File: config.mk
export PLATFORM = ihp-sg13g2
export DESIGN_NAME = enc_step_ctrl
export DESIGN_NICKNAME = d
export VERILOG_FILES = /design/src/rtl/enc_pkg.sv /design/src/rtl/enc_debounce.sv /design/src/rtl/enc_step_ctrl.sv
export SDC_FILE = /design/constraint.sdc
export NUM_CORES = 1
export LEC_CHECK = 0
export BUFFER_PORTS_ARGS = -buffer_cell sg13g2_buf_4
export CAP_MARGIN = 10
export CORE_UTILIZATION = 52
export DETAILED_ROUTE_END_ITERATION = 8
export PLACE_DENSITY = 0.83
export SYNTH_ARGS = -nofsm -noshare
export SYNTH_HDL_FRONTEND = slang
export SYNTH_SLANG_ARGS = --single-unit
File: constraint.sdc
create_clock -name clk -period 1 [get_ports clk]
set_input_delay 0.3 -clock clk [delete_from_list [all_inputs] [get_ports clk]]
set_output_delay 0.3 -clock clk [all_outputs]
set_load 0.02 [all_outputs]
File: src/rtl/enc_pkg.sv
// Shared types and constants for the quadrature encoder step controller.
// Holds the FSM state encoding, the XY pattern constants and the per-state transition helper.
package enc_pkg;

    typedef enum logic [2:0] {
        StIdle = 3'd0,
        StCw1  = 3'd1,
        StCw2  = 3'd2,
        StCw3  = 3'd3,
        StCcw1 = 3'd4,
        StCcw2 = 3'd5,
        StCcw3 = 3'd6,
        StErr  = 3'd7
    } enc_state_t;

    // Debounced pair is presented as {X, Y}
    localparam logic [1:0] PAT_DETENT = 2'b00;
    localparam logic [1:0] PAT_X      = 2'b10;
    localparam logic [1:0] PAT_XY     = 2'b11;
    localparam logic [1:0] PAT_Y      = 2'b01;

    // Move within a rotation: hold on own pattern, advance, step back, anything else is illegal.
    function automatic enc_state_t step_state(
        input logic [1:0] xy,
        input logic [1:0] own_pat,
        input logic [1:0] next_pat,
        input logic [1:0] prev_pat,
        input enc_state_t cur,
        input enc_state_t nxt,
        input enc_state_t prv
    );
        enc_state_t res;
        if (xy == own_pat) begin
            res = cur;
        end else if (xy == next_pat) begin
            res = nxt;
        end else if (xy == prev_pat) begin
            res = prv;
        end else begin
            res = StErr;
        end
        return res;
    endfunction

endpackage

File: src/rtl/enc_debounce.sv
// One encoder channel: 2-flop synchroniser followed by a stability-count debouncer.
// The output follows the synchronised input only after it has differed for DEBOUNCE_CYCLES cycles.
module enc_debounce #(
    parameter int unsigned DEBOUNCE_CYCLES = 16
) (
    input  logic clk_i,
    input  logic rst_i,
    input  logic raw_i,
    output logic deb_o
);

    localparam int unsigned CntW = (DEBOUNCE_CYCLES > 1) ? $clog2(DEBOUNCE_CYCLES) : 1;
    localparam logic [CntW-1:0] CntMax = CntW'(DEBOUNCE_CYCLES - 1);

    logic            sync1_q, sync2_q;
    logic            deb_q, deb_d;
    logic [CntW-1:0] cnt_q, cnt_d;

    always_ff @(posedge clk_i or posedge rst_i) begin
        if (rst_i) begin
            sync1_q <= 1'b0;
            sync2_q <= 1'b0;
            deb_q   <= 1'b0;
            cnt_q   <= '0;
        end else begin
            sync1_q <= raw_i;
            sync2_q <= sync1_q;
            deb_q   <= deb_d;
            cnt_q   <= cnt_d;
        end
    end

    // A return to the accepted value at any point restarts the count
    always_comb begin
        deb_d = deb_q;
        cnt_d = '0;
        if (sync2_q != deb_q) begin
            if (cnt_q == CntMax) begin
                deb_d = sync2_q;
            end else begin
                cnt_d = cnt_q + CntW'(1);
            end
        end
    end

    assign deb_o = deb_q;

endmodule

File: src/rtl/enc_step_ctrl.sv
// Quadrature encoder step controller: conditions X/Y, tracks detent cycles, counts position.
// Define ENC_SATURATE_EN to make the position counter saturate instead of wrapping.
module enc_step_ctrl
    import enc_pkg::*;
#(
    parameter int unsigned DEBOUNCE_CYCLES = 16,
    parameter int unsigned POS_W           = 8
) (
    input  logic             clk,
    input  logic             reset,
    input  logic             encInput_X,
    input  logic             encInput_Y,
    input  logic             posClear,
    output logic             stepCW,
    output logic             stepCCW,
    output logic [POS_W-1:0] position,
    output logic             seqError,
    output logic [2:0]       encState
);

    logic             x_deb, y_deb;
    logic [1:0]       xy;
    enc_state_t       state_q, state_d;
    logic             step_cw_q, step_cw_d;
    logic             step_ccw_q, step_ccw_d;
    logic             err_q, err_d;
    logic [POS_W-1:0] pos_q, pos_d;

    enc_debounce #(
        .DEBOUNCE_CYCLES(DEBOUNCE_CYCLES)
    ) u_deb_x (
        .clk_i(clk),
        .rst_i(reset),
        .raw_i(encInput_X),
        .deb_o(x_deb)
    );

    enc_debounce #(
        .DEBOUNCE_CYCLES(DEBOUNCE_CYCLES)
    ) u_deb_y (
        .clk_i(clk),
        .rst_i(reset),
        .raw_i(encInput_Y),
        .deb_o(y_deb)
    );

    assign xy = {x_deb, y_deb};

    always_ff @(posedge clk or posedge reset) begin
        if (reset) begin
            state_q    <= StIdle;
            step_cw_q  <= 1'b0;
            step_ccw_q <= 1'b0;
            err_q      <= 1'b0;
            pos_q      <= '0;
        end else begin
            state_q    <= state_d;
            step_cw_q  <= step_cw_d;
            step_ccw_q <= step_ccw_d;
            err_q      <= err_d;
            pos_q      <= pos_d;
        end
    end

    always_comb begin
        state_d = state_q;
        case (state_q)
            StIdle: begin
                case (xy)
                    PAT_X:   state_d = StCw1;
                    PAT_Y:   state_d = StCcw1;
                    PAT_XY:  state_d = StErr;
                    default: state_d = StIdle;
                endcase
            end
            StCw1:  state_d = step_state(xy, PAT_X, PAT_XY, PAT_DETENT, StCw1, StCw2, StIdle);
            StCw2:  state_d = step_state(xy, PAT_XY, PAT_Y, PAT_X, StCw2, StCw3, StCw1);
            StCw3:  state_d = step_state(xy, PAT_Y, PAT_DETENT, PAT_XY, StCw3, StIdle, StCw2);
            StCcw1: state_d = step_state(xy, PAT_Y, PAT_XY, PAT_DETENT, StCcw1, StCcw2, StIdle);
            StCcw2: state_d = step_state(xy, PAT_XY, PAT_X, PAT_Y, StCcw2, StCcw3, StCcw1);
            StCcw3: state_d = step_state(xy, PAT_X, PAT_DETENT, PAT_XY, StCcw3, StIdle, StCcw2);
            StErr:  state_d = (xy == PAT_DETENT) ? StIdle : StErr;
            default: state_d = StErr;
        endcase
    end

    // Pulses and position are registered alongside the state that completes the detent
    always_comb begin
        step_cw_d  = (state_q == StCw3) && (xy == PAT_DETENT);
        step_ccw_d = (state_q == StCcw3) && (xy == PAT_DETENT);

        pos_d = pos_q;
        if (step_cw_d) begin
`ifdef ENC_SATURATE_EN
            if (pos_q != {POS_W{1'b1}}) begin
                pos_d = pos_q + POS_W'(1);
            end
`else
            pos_d = pos_q + POS_W'(1);
`endif
        end else if (step_ccw_d) begin
`ifdef ENC_SATURATE_EN
            if (pos_q != '0) begin
                pos_d = pos_q - POS_W'(1);
            end
`else
            pos_d = pos_q - POS_W'(1);
`endif
        end
        if (posClear) begin
            pos_d = '0;
        end

        // A fresh illegal transition outranks a simultaneous clear
        err_d = err_q;
        if (posClear) begin
            err_d = 1'b0;
        end
        if ((state_d == StErr) && (state_q != StErr)) begin
            err_d = 1'b1;
        end
    end

    assign stepCW   = step_cw_q;
    assign stepCCW  = step_ccw_q;
    assign position = pos_q;
    assign seqError = err_q;
    assign encState = state_q;

endmodule

==> report_table.html, run 1 <==
<table>
<tr><th>Metric</th><th>Value</th></tr>
<tr><th colspan="2">Detailed routing</th></tr>
<tr><td>Routed length on Metal4</td><td>112 um</td></tr>
<tr><td>First DRT Iteration DRCs</td><td>45</td></tr>
<tr><td>Total wire length</td><td>4610 um</td></tr>
<tr><td>Wire length on Metal2</td><td>2550 um</td></tr>
<tr><td>Uppermost layer routed</td><td>Metal4</td></tr>
<tr><td>WL/cell</td><td>22.8 um</td></tr>
<tr><td>Remaining DRCs</td><td>0</td></tr>
<tr><td>Via/cell ratio</td><td>6.03</td></tr>
<tr><td>1st-pass router iterations</td><td>4</td></tr>
<tr><td>WL Metal3</td><td>1940 um</td></tr>
<tr><td>Remaining number of nets flagged by the antenna check after routing</td><td>0</td></tr>
<tr><td>Total number of vias</td><td>1,218</td></tr>
<tr><th colspan="2">Clock tree</th></tr>
<tr><td>Clock tree root driver cell</td><td>sg13g2_buf_4</td></tr>
<tr><td>Insertion delay of the later-clocked pin in the worst-skew pair</td><td>200 ps</td></tr>
<tr><td>TritonCTS buffer count</td><td>5</td></tr>
<tr><td>Hold-fix buffer count after cts</td><td>0</td></tr>
<tr><td>Clock tree from TritonCTS</td><td>done</td></tr>
<tr><td>CTS clock-pin slew for the worst setup and hold paths</td><td>50 ps</td></tr>
<tr><td>Clock tree buffer depth</td><td>2</td></tr>
<tr><td>Number of sinks on the clock net</td><td>28</td></tr>
<tr><td>CTS H-tree lvls</td><td>2</td></tr>
<tr><th colspan="2">Global route</th></tr>
<tr><td>Initial antenna violation count</td><td>0</td></tr>
<tr><td>Largest net degree at the start of global routing</td><td>9</td></tr>
<tr><td>Global route total overflow</td><td>0</td></tr>
<tr><td>Total global routing track utilization</td><td>5.87%</td></tr>
<tr><td>Wire length of the first global-routing pass</td><td>7390 um</td></tr>
<tr><td>Via count of the first global-routing pass</td><td>1,216</td></tr>
<tr><th colspan="2">Power</th></tr>
<tr><td>Worst vdd rail ir drop</td><td>0.0116 V</td></tr>
<tr><td>Power per Cell Area</td><td>629 nW/um^2</td></tr>
<tr><td>Leak pwr</td><td>0.121 uW</td></tr>
<tr><th colspan="2">Finish</th></tr>
<tr><td>Ratio of cells with drive above 1 in the final layout</td><td>25.2%</td></tr>
<tr><td>Antenna cell count</td><td>0</td></tr>
<tr><td>Synth-to-Final Area Change</td><td>22.0%</td></tr>
<tr><td>Final layout net count</td><td>206</td></tr>
<tr><td>Utilization after layout</td><td>67.6%</td></tr>
<tr><td>Most frequent cells in the layout</td><td>sg13g2_buf_4, sg13g2_dfrbpq_1, sg13g2_nor2_1</td></tr>
<tr><td>Number of filler cells placed in the layout</td><td>229</td></tr>
<tr><td>Most common library cell in the layout ignoring fill and taps</td><td>sg13g2_buf_4</td></tr>
<tr><td>Area taken by flip-flops and latches</td><td>1380 um^2</td></tr>
<tr><td>Multi-input logic area</td><td>1220 um^2</td></tr>
<tr><th colspan="2">STA</th></tr>
<tr><td>Final worst clock skew</td><td>5.07 ps</td></tr>
<tr><td>Final Max Tran Viols</td><td>0</td></tr>
<tr><td>Peak Freq</td><td>1.01 GHz</td></tr>
<tr><td>Final critical-path required period</td><td>988 ps</td></tr>
<tr><td>Final setup margin</td><td>12.3 ps</td></tr>
<tr><td>Number of max-fanout violations in the final report</td><td>0</td></tr>
<tr><td>Normalized max-slew margin</td><td>92.8%</td></tr>
<tr><td>Final critical-path share of the clock period</td><td>98.8%</td></tr>
<tr><td>Final-report setup violation count</td><td>0</td></tr>
<tr><td>Unrepaired setup endpoints after global routing</td><td>true</td></tr>
<tr><td>Worst Tran Pin Value</td><td>179 ps</td></tr>
<tr><td>Number of endpoints with negative hold slack in the final report</td><td>0</td></tr>
<tr><th colspan="2">Worst setup path</th></tr>
<tr><td>Start-to-end type of the worst setup path</td><td>reg -&gt; reg</td></tr>
<tr><td>Critical path endpoint category</td><td>register</td></tr>
<tr><td>Critical path data arrival time</td><td>1080 ps</td></tr>
<tr><td>Critical path required time</td><td>1090 ps</td></tr>
<tr><td>Cell family with the largest share of critical-path delay</td><td>simple AND/OR/NAND/NOR gates</td></tr>
<tr><td>Library cell appearing most often on the critical path</td><td>sg13g2_or2_1</td></tr>
<tr><td>Buffers and inverters on the worst path</td><td>1</td></tr>
<tr><td>CP startpoint kind</td><td>register</td></tr>
<tr><td>Ordered list of cells on the worst path</td><td>buf_8 &gt; or2_1 &gt; nor4_2 &gt; mux2_1 &gt; or2_1</td></tr>
<tr><td>Highest fanout seen on the critical path</td><td>5</td></tr>
<tr><td>CP peak stage delay</td><td>210 ps</td></tr>
<tr><td>Critical-path cell with the highest stage delay</td><td>sg13g2_dfrbpq_2</td></tr>
<tr><th colspan="2">Worst hold path</th></tr>
<tr><td>Worst min-delay path class</td><td>in -&gt; reg</td></tr>
<tr><th colspan="2">Synthesis</th></tr>
<tr><td>Dominant cell type by area after synthesis</td><td>sg13g2_dfrbpq_1</td></tr>
<tr><td>Number of instances in the synthesized netlist</td><td>153</td></tr>
<tr><td>Area contributors post-synth</td><td>sg13g2_dfrbpq_1, sg13g2_mux2_1, sg13g2_nor2_1</td></tr>
<tr><td>Yosys reg bits</td><td>28</td></tr>
<tr><td>Synth Area per Inst</td><td>17.6 um^2</td></tr>
<tr><td>Number of warnings reported in the yosys synthesis log</td><td>1</td></tr>
<tr><td>Cell variety after synth</td><td>27</td></tr>
<tr><td>Share of synthesized cell area in and, or, nand and nor gates</td><td>24.4%</td></tr>
<tr><td>Share of synthesized area occupied by flip-flops and latches</td><td>50.9%</td></tr>
<tr><td>Post-synth design cell area</td><td>2690 um^2</td></tr>
<tr><td>Compound-cell area share of the yosys netlist</td><td>6.93%</td></tr>
<tr><td>Proportion of netlist area held by the largest area contributor</td><td>50.9%</td></tr>
<tr><td>Net count after synthesis</td><td>158</td></tr>
<tr><td>XOR/XNOR share of the synthesized area</td><td>4.85%</td></tr>
<tr><td>Fraction of synthesized area in multiplexers</td><td>8.76%</td></tr>
<tr><td>Combinational family with the most area after synthesis</td><td>simple AND/OR/NAND/NOR gates</td></tr>
<tr><th colspan="2">Die</th></tr>
<tr><td>Area of the core region</td><td>4870 um^2</td></tr>
<tr><td>TAP cells</td><td>0</td></tr>
<tr><td>Horizontal extent of the die</td><td>107 um</td></tr>
<tr><td>Starting Density</td><td>55.4%</td></tr>
<tr><td>Vertical die dimension</td><td>107 um</td></tr>
<tr><td>Top-Level Pins</td><td>19</td></tr>
<tr><td>Row cnt</td><td>18</td></tr>
<tr><td>Die area</td><td>11,400 um^2</td></tr>
<tr><th colspan="2">Run status</th></tr>
<tr><td>Result of the run</td><td>complete, no violations</td></tr>
<tr><th colspan="2">Job</th></tr>
<tr><td>Max Cap Viol</td><td>0</td></tr>
<tr><th colspan="2">Placed design</th></tr>
<tr><td>Pre-CTS setup slack</td><td>-17.3 ps</td></tr>
<tr><td>Number of I/O port buffers</td><td>18</td></tr>
<tr><td>Final estimated routing congestion in global placement</td><td>0.482</td></tr>
<tr><td>Detailed-placement wirelength estimate</td><td>3460 um</td></tr>
</table>
==> flip-flops by register name, summed over array words and instances (netlist names) <==
signal and count:
u_deb_x.deb_o 1, stepCCW 1, stepCW 1, u_deb_y.cnt_q 4, u_deb_y.deb_o 1, u_deb_y.sync2_q 1, position 8, u_deb_x.sync1_q 1
u_deb_x.cnt_q 4, encState 3, u_deb_y.sync1_q 1, seqError 1, u_deb_x.sync2_q 1
==> layout make-up <==
type | instances | area share [%]
inverters | 10 | 1.66
flip-flops and latches | 28 | 42.0
repair buffers | 46 | 16.3
clock buffers | 8 | 2.87
multi-input cells | 110 | 37.2
==> synth_stat cells <==
cell              n
sg13g2_nand3_1    4
sg13g2_xor2_1     4
sg13g2_nor4_1     1
sg13g2_nor2_1    20
sg13g2_or3_1      2
sg13g2_xnor2_1    5
sg13g2_buf_2      2
sg13g2_nand2_1    6
sg13g2_or2_1      4
sg13g2_o21ai_1    6
sg13g2_and2_1     1
sg13g2_buf_1      2
sg13g2_or4_1      1
sg13g2_nor3_2     1
sg13g2_inv_1     10
sg13g2_nand2b_1   5
sg13g2_nor2b_1    7
sg13g2_a22oi_1    8
sg13g2_dfrbpq_1  28
sg13g2_nand4_1    3
sg13g2_nand2b_2   2
sg13g2_buf_8      1
sg13g2_nor4_2     3
sg13g2_nor3_1     8
sg13g2_and3_1     1
sg13g2_a21oi_1    5
sg13g2_mux2_1    13
==> stage by stage <==
step                      area, um^2  TNS (ps)  cells  hold slack (ps)  power [uW]
final                           3290         0    202              186        2070
after global routing            3290      -128    202              167        2130
after CTS                       3190         0    198              181        2080
after detailed placement        3080     -17.3    189              193        1630
after global placement          3080         0    189              185        1630
after floorplan                 2700         0    153              184        1600
==> logic make-up after synthesis <==
kind of cell | after synthesis
AOI/OAI and AO/OA | 19
xor gates and xnor gates | 9
buffers and inverters | 15
and+or+nand+nor | 69
DFF | 28
muxes | 13
==> worst reg2reg max path, stage by stage, from the launching register on <==
cell	delay, ps
sg13g2_dfrbpq_2	210
sg13g2_buf_8	80
sg13g2_or2_1	110
sg13g2_nor4_2	190
sg13g2_mux2_1	200
sg13g2_or2_1	90
==> power by group <==
group	switching (uW)	internal, uW
Sequential	15.7	1530
Clock	240	219
Combinational	34.4	27.0
==> final timing paths <==
check | startpoint | endpoint | slack, ps | cells after the start
min | encInput_Y | u_deb_y.sync1_q$_DFF_PP0_ | 190 | 1
min reg2reg | u_deb_x.sync1_q$_DFF_PP0_ | u_deb_x.sync2_q$_DFF_PP0_ | 200 | 0
max | position[0]$_DFFE_PP0P_ | position[4]$_DFFE_PP0P_ | 10 | 5
max reg2reg | position[0]$_DFFE_PP0P_ | position[4]$_DFFE_PP0P_ | 10 | 5
max in group asynchronous | reset | seqError$_DFFE_PP0P_ | 400 | 3
min in group asynchronous | reset | u_deb_x.sync1_q$_DFF_PP0_ | 390 | 2
==> metal layers <==
metal   global-route usage (%)  vias to the layer above
Metal2                    15.2                      555
Metal4                   0.128                        0
Metal1                       -                      645
Metal3                    8.93                       18
Metal5                       0                        -
==> repair_timing <==
action / CTS / global route
pin swaps: 2 / 5
gates cloned: 0 / 0
gates resized for setup: 5 / 13
endpoints found under the setup margin: 5 / 17
setup buffers: 1 / 4
No activity file was read; power rests on OpenSTA's default activity.
==> inputs of run 2 (changes only) <==
==> constraint.sdc (replaced) <==
create_clock -name clk -period 1 [get_ports clk]
set_input_delay 0.15 -clock clk [delete_from_list [all_inputs] [get_ports clk]]
set_output_delay 0.15 -clock clk [all_outputs]
set_load 0.02 [all_outputs]
==> run 2 against run 1 <==
  * The run now ends with negative setup slack unresolved
  * Worst setup slack got worse by 31 ps
  * Sequential power barely moved
  * Via count rose by 3.4%
  * Count of clock-buffer cells in the layout did not move
  * Combinational power fell by 2%
  * Non-clock buffer count rose by 5
  * Register-to-register slack got worse by 30 ps
  * Wire length rose by 4.1%
  * Fmax fell by 3.1%
  * Critical path depth did not move
  * Clock power fell by 2%
  * First-iteration DRC count rose to 2.6 times the previous value
==> report_table.html, run 2 (synthesized netlist as in run 1, its figures left out) <==
<table>
<tr><th>Metric</th><th>Value</th></tr>
<tr><th colspan="2">Worst hold path</th></tr>
<tr><td>Hold path start</td><td>encInput_Y (unchanged)</td></tr>
<tr><td>Worst hold path stage count</td><td>1 (unchanged)</td></tr>
<tr><td>Worst min-delay path class</td><td>in -&gt; reg (unchanged)</td></tr>
<tr><td>Worst min-delay path endpoint</td><td>u_deb_y.sync1_q$_DFF_PP0_ (unchanged)</td></tr>
<tr><th colspan="2">Detailed routing</th></tr>
<tr><td>Routed length on Metal4</td><td>171 um (was 112 um)</td></tr>
<tr><td>Total number of vias</td><td>1,259 (was 1,218)</td></tr>
<tr><td>1st-pass router iterations</td><td>4 (unchanged)</td></tr>
<tr><td>WL/cell</td><td>23.1 um (was 22.8 um)</td></tr>
<tr><td>WL Metal3</td><td>1920 um (was 1940 um)</td></tr>
<tr><td>Total wire length</td><td>4790 um (was 4610 um)</td></tr>
<tr><td>Remaining number of nets flagged by the antenna check after routing</td><td>0 (unchanged)</td></tr>
<tr><td>Wire length on Metal2</td><td>2700 um (was 2550 um)</td></tr>
<tr><td>Via/cell ratio</td><td>6.08 (was 6.03)</td></tr>
<tr><td>First DRT Iteration DRCs</td><td>117 (was 45)</td></tr>
<tr><td>Remaining DRCs</td><td>0 (unchanged)</td></tr>
<tr><th colspan="2">Clock tree</th></tr>
<tr><td>Clock tree root driver cell</td><td>sg13g2_buf_4 (unchanged)</td></tr>
<tr><td>Insertion delay of the later-clocked pin in the worst-skew pair</td><td>200 ps (about the same)</td></tr>
<tr><td>TritonCTS buffer count</td><td>5 (unchanged)</td></tr>
<tr><td>Number of sinks on the clock net</td><td>28 (unchanged)</td></tr>
<tr><td>Hold-fix buffer count after cts</td><td>0 (unchanged)</td></tr>
<tr><td>Clock tree buffer depth</td><td>2 (unchanged)</td></tr>
<tr><td>CTS H-tree lvls</td><td>2 (unchanged)</td></tr>
<tr><td>Clock tree from TritonCTS</td><td>done (unchanged)</td></tr>
<tr><td>CTS clock-pin slew for the worst setup and hold paths</td><td>50 ps (about the same)</td></tr>
<tr><th colspan="2">Worst setup path</th></tr>
<tr><td>Highest fanout seen on the critical path</td><td>5 (unchanged)</td></tr>
<tr><td>Critical-path cell with the highest stage delay</td><td>sg13g2_dfrbpq_2 (unchanged)</td></tr>
<tr><td>Destination of the worst register-to-register timing path</td><td>position[6]$_DFFE_PP0P_ (was position[4]$_DFFE_PP0P_)</td></tr>
<tr><td>Start-to-end type of the worst setup path</td><td>reg -&gt; reg (unchanged)</td></tr>
<tr><td>Number of cell instances on the worst register-to-register path</td><td>5 (unchanged)</td></tr>
<tr><td>Setup slack of the worst register-to-register path</td><td>-20 ps (was 10 ps)</td></tr>
<tr><td>CP startpoint kind</td><td>register (unchanged)</td></tr>
<tr><td>Critical path data arrival time</td><td>1090 ps (was 1080 ps)</td></tr>
<tr><td>Critical path required time</td><td>1080 ps (was 1090 ps)</td></tr>
<tr><td>CP peak stage delay</td><td>210 ps (about the same)</td></tr>
<tr><td>Critical path endpoint category</td><td>register (unchanged)</td></tr>
<tr><td>Ordered list of cells on the worst path</td><td>nand2b_2 &gt; buf_1 &gt; nor4_2 &gt; a22oi_1 &gt; mux2_1 (was buf_8 &gt; or2_1 &gt; nor4_2 &gt; mux2_1 &gt; or2_1)</td></tr>
<tr><td>Reg-to-Reg Start</td><td>u_deb_x.deb_o$_DFFE_PP0P_ (was position[0]$_DFFE_PP0P_)</td></tr>
<tr><th colspan="2">Finish</th></tr>
<tr><td>Antenna cell count</td><td>0 (unchanged)</td></tr>
<tr><td>Final layout net count</td><td>211 (was 206)</td></tr>
<tr><td>Most frequent cells in the layout</td><td>sg13g2_buf_1, sg13g2_buf_4, sg13g2_dfrbpq_1 (was sg13g2_buf_4, sg13g2_dfrbpq_1, sg13g2_nor2_1)</td></tr>
<tr><td>Most common library cell in the layout ignoring fill and taps</td><td>sg13g2_buf_1 (was sg13g2_buf_4)</td></tr>
<tr><td>Ratio of cells with drive above 1 in the final layout</td><td>22.2% (was 25.2%)</td></tr>
<tr><td>Flip-flop count of the largest register after layout</td><td>8 (unchanged)</td></tr>
<tr><td>Synth-to-Final Area Change</td><td>22.3% (was 22.0%)</td></tr>
<tr><td>Multi-input logic area</td><td>1230 um^2 (was 1220 um^2)</td></tr>
<tr><td>Utilization after layout</td><td>67.7% (was 67.6%)</td></tr>
<tr><td>Non-filler instance count after layout</td><td>207 (was 202)</td></tr>
<tr><td>Area taken by flip-flops and latches</td><td>1380 um^2 (about the same)</td></tr>
<tr><td>Number of filler cells placed in the layout</td><td>231 (was 229)</td></tr>
<tr><th colspan="2">Die</th></tr>
<tr><td>Vertical die dimension</td><td>107 um (unchanged)</td></tr>
<tr><td>Horizontal extent of the die</td><td>107 um (unchanged)</td></tr>
<tr><td>Row cnt</td><td>18 (unchanged)</td></tr>
<tr><td>Top-Level Pins</td><td>19 (unchanged)</td></tr>
<tr><td>TAP cells</td><td>0 (unchanged)</td></tr>
<tr><td>Die area</td><td>11,400 um^2 (unchanged)</td></tr>
<tr><td>Area of the core region</td><td>4870 um^2 (unchanged)</td></tr>
<tr><td>Starting Density</td><td>55.4% (unchanged)</td></tr>
<tr><th colspan="2">STA</th></tr>
<tr><td>Worst Tran Pin Value</td><td>196 ps (was 179 ps)</td></tr>
<tr><td>Peak Freq</td><td>0.981 GHz (was 1.01 GHz)</td></tr>
<tr><td>Normalized max-slew margin</td><td>92.2% (was 92.8%)</td></tr>
<tr><td>Unrepaired setup endpoints after global routing</td><td>true (unchanged)</td></tr>
<tr><td>Final Max Tran Viols</td><td>0 (unchanged)</td></tr>
<tr><td>Number of endpoints with negative hold slack in the final report</td><td>0 (unchanged)</td></tr>
<tr><td>Final-layout worst hold slack</td><td>35.7 ps (was 186 ps)</td></tr>
<tr><td>Final setup margin</td><td>-18.8 ps (was 12.3 ps)</td></tr>
<tr><td>Final critical-path required period</td><td>1020 ps (was 988 ps)</td></tr>
<tr><td>Final critical-path share of the clock period</td><td>102% (was 98.8%)</td></tr>
<tr><td>Number of max-fanout violations in the final report</td><td>0 (unchanged)</td></tr>
<tr><td>Final-report setup violation count</td><td>2 (was 0)</td></tr>
<tr><td>Final worst clock skew</td><td>7.06 ps (was 5.07 ps)</td></tr>
<tr><th colspan="2">Global route</th></tr>
<tr><td>Global route total overflow</td><td>0 (unchanged)</td></tr>
<tr><td>Total global routing track utilization</td><td>6.10% (was 5.87%)</td></tr>
<tr><td>Largest net degree at the start of global routing</td><td>9 (unchanged)</td></tr>
<tr><td>Wire length of the first global-routing pass</td><td>7570 um (was 7390 um)</td></tr>
<tr><td>Initial antenna violation count</td><td>0 (unchanged)</td></tr>
<tr><td>Via count of the first global-routing pass</td><td>1,216 (unchanged)</td></tr>
<tr><th colspan="2">Placed design</th></tr>
<tr><td>Detailed-placement wirelength estimate</td><td>3630 um (was 3460 um)</td></tr>
<tr><td>Count of placed standard cells including taps</td><td>188 (was 189)</td></tr>
<tr><td>Pre-CTS setup slack</td><td>2.94 ps (was -17.3 ps)</td></tr>
<tr><td>Final estimated routing congestion in global placement</td><td>0.483 (was 0.482)</td></tr>
<tr><td>Number of I/O port buffers</td><td>18 (unchanged)</td></tr>
<tr><th colspan="2">Power</th></tr>
<tr><td>Power per Cell Area</td><td>625 nW/um^2 (was 629 nW/um^2)</td></tr>
<tr><td>Leak pwr</td><td>0.118 uW (was 0.121 uW)</td></tr>
<tr><td>Worst vdd rail ir drop</td><td>0.00720 V (was 0.0116 V)</td></tr>
<tr><th colspan="2">Job</th></tr>
<tr><td>Max Cap Viol</td><td>0 (unchanged)</td></tr>
<tr><th colspan="2">Run status</th></tr>
<tr><td>Failing checks</td><td>negative setup slack</td></tr>
<tr><td>Result of the run</td><td>complete, but fails checks (was complete, no violations)</td></tr>
</table>
[run 2: cell types whose count changed in the layout (fill, tap and decap cells not counted), sizes merged]
cell | before | now
buf | 54 | 59
[run 2: worst max-delay path by stage]
stage | startpoint | to | slack (ps) | cells after the start
after floorplan | encState[0]$_DFF_PP0_ | position[4]$_DFFE_PP0P_ | 8 | 5
after global placement | encState[2]$_DFF_PP0_ | position[4]$_DFFE_PP0P_ | 30 | 4
after detailed placement | u_deb_y.deb_o$_DFFE_PP0P_ | position[6]$_DFFE_PP0P_ | 3 | 5
after CTS | u_deb_y.deb_o$_DFFE_PP0P_ | position[6]$_DFFE_PP0P_ | -6 | 5
after global routing | u_deb_x.deb_o$_DFFE_PP0P_ | position[6]$_DFFE_PP0P_ | -70 | 5
final | u_deb_x.deb_o$_DFFE_PP0P_ | position[6]$_DFFE_PP0P_ | -20 | 5
[run 2: timing repair]
action                                  in CTS  in global routing
gates resized for setup                      2                 12
endpoints found under the setup margin       4                 11
setup buffers                                3                  8
pin swaps                                    3                  9
[run 2: final cells by class]
type / count / area share (%)
Sequential cell: 28 / 42.0
Multi-Input combinational cell: 110 / 37.3
Timing Repair Buffer: 51 / 16.2
Clock buffer: 8 / 2.86
Inverter: 10 / 1.65
[run 2: report_power, final]
| group | internal (uW) | switching, uW | total, uW |
|---|---|---|---|
| clock | 219 | 230 | 449 |
| sequential | 1530 | 16.5 | 1550 |
| combinational | 25.9 | 34.1 | 60.0 |
[run 2: worst max-delay path: cells and delay by family, from the launching register on]
kind	cells	cell delay [ps]
buffers and inverters	1	110
and+or+nand+nor	2	310
AOI/OAI and AO/OA	1	120
DFF	1	210
muxes	1	150
[run 2: metal layers]
| layer | share of wire (%) | track usage [%] |
|---|---|---|
| Metal3 | 40 | 8.57 |
| Metal2 | 56 | 16.9 |
| Metal4 | 3.6 | 0 |
| Metal5 | 0 | 0 |
[run 2: per-stage QoR]
step,TNS (ps),instance area [um^2],power [uW]
CTS,-10.2,3190,2070
detailed placement,0,3070,1630
global placement,0,3070,1620
global route,-369,3290,2120
floorplan,0,2700,1600
finish,-24.7,3290,2060
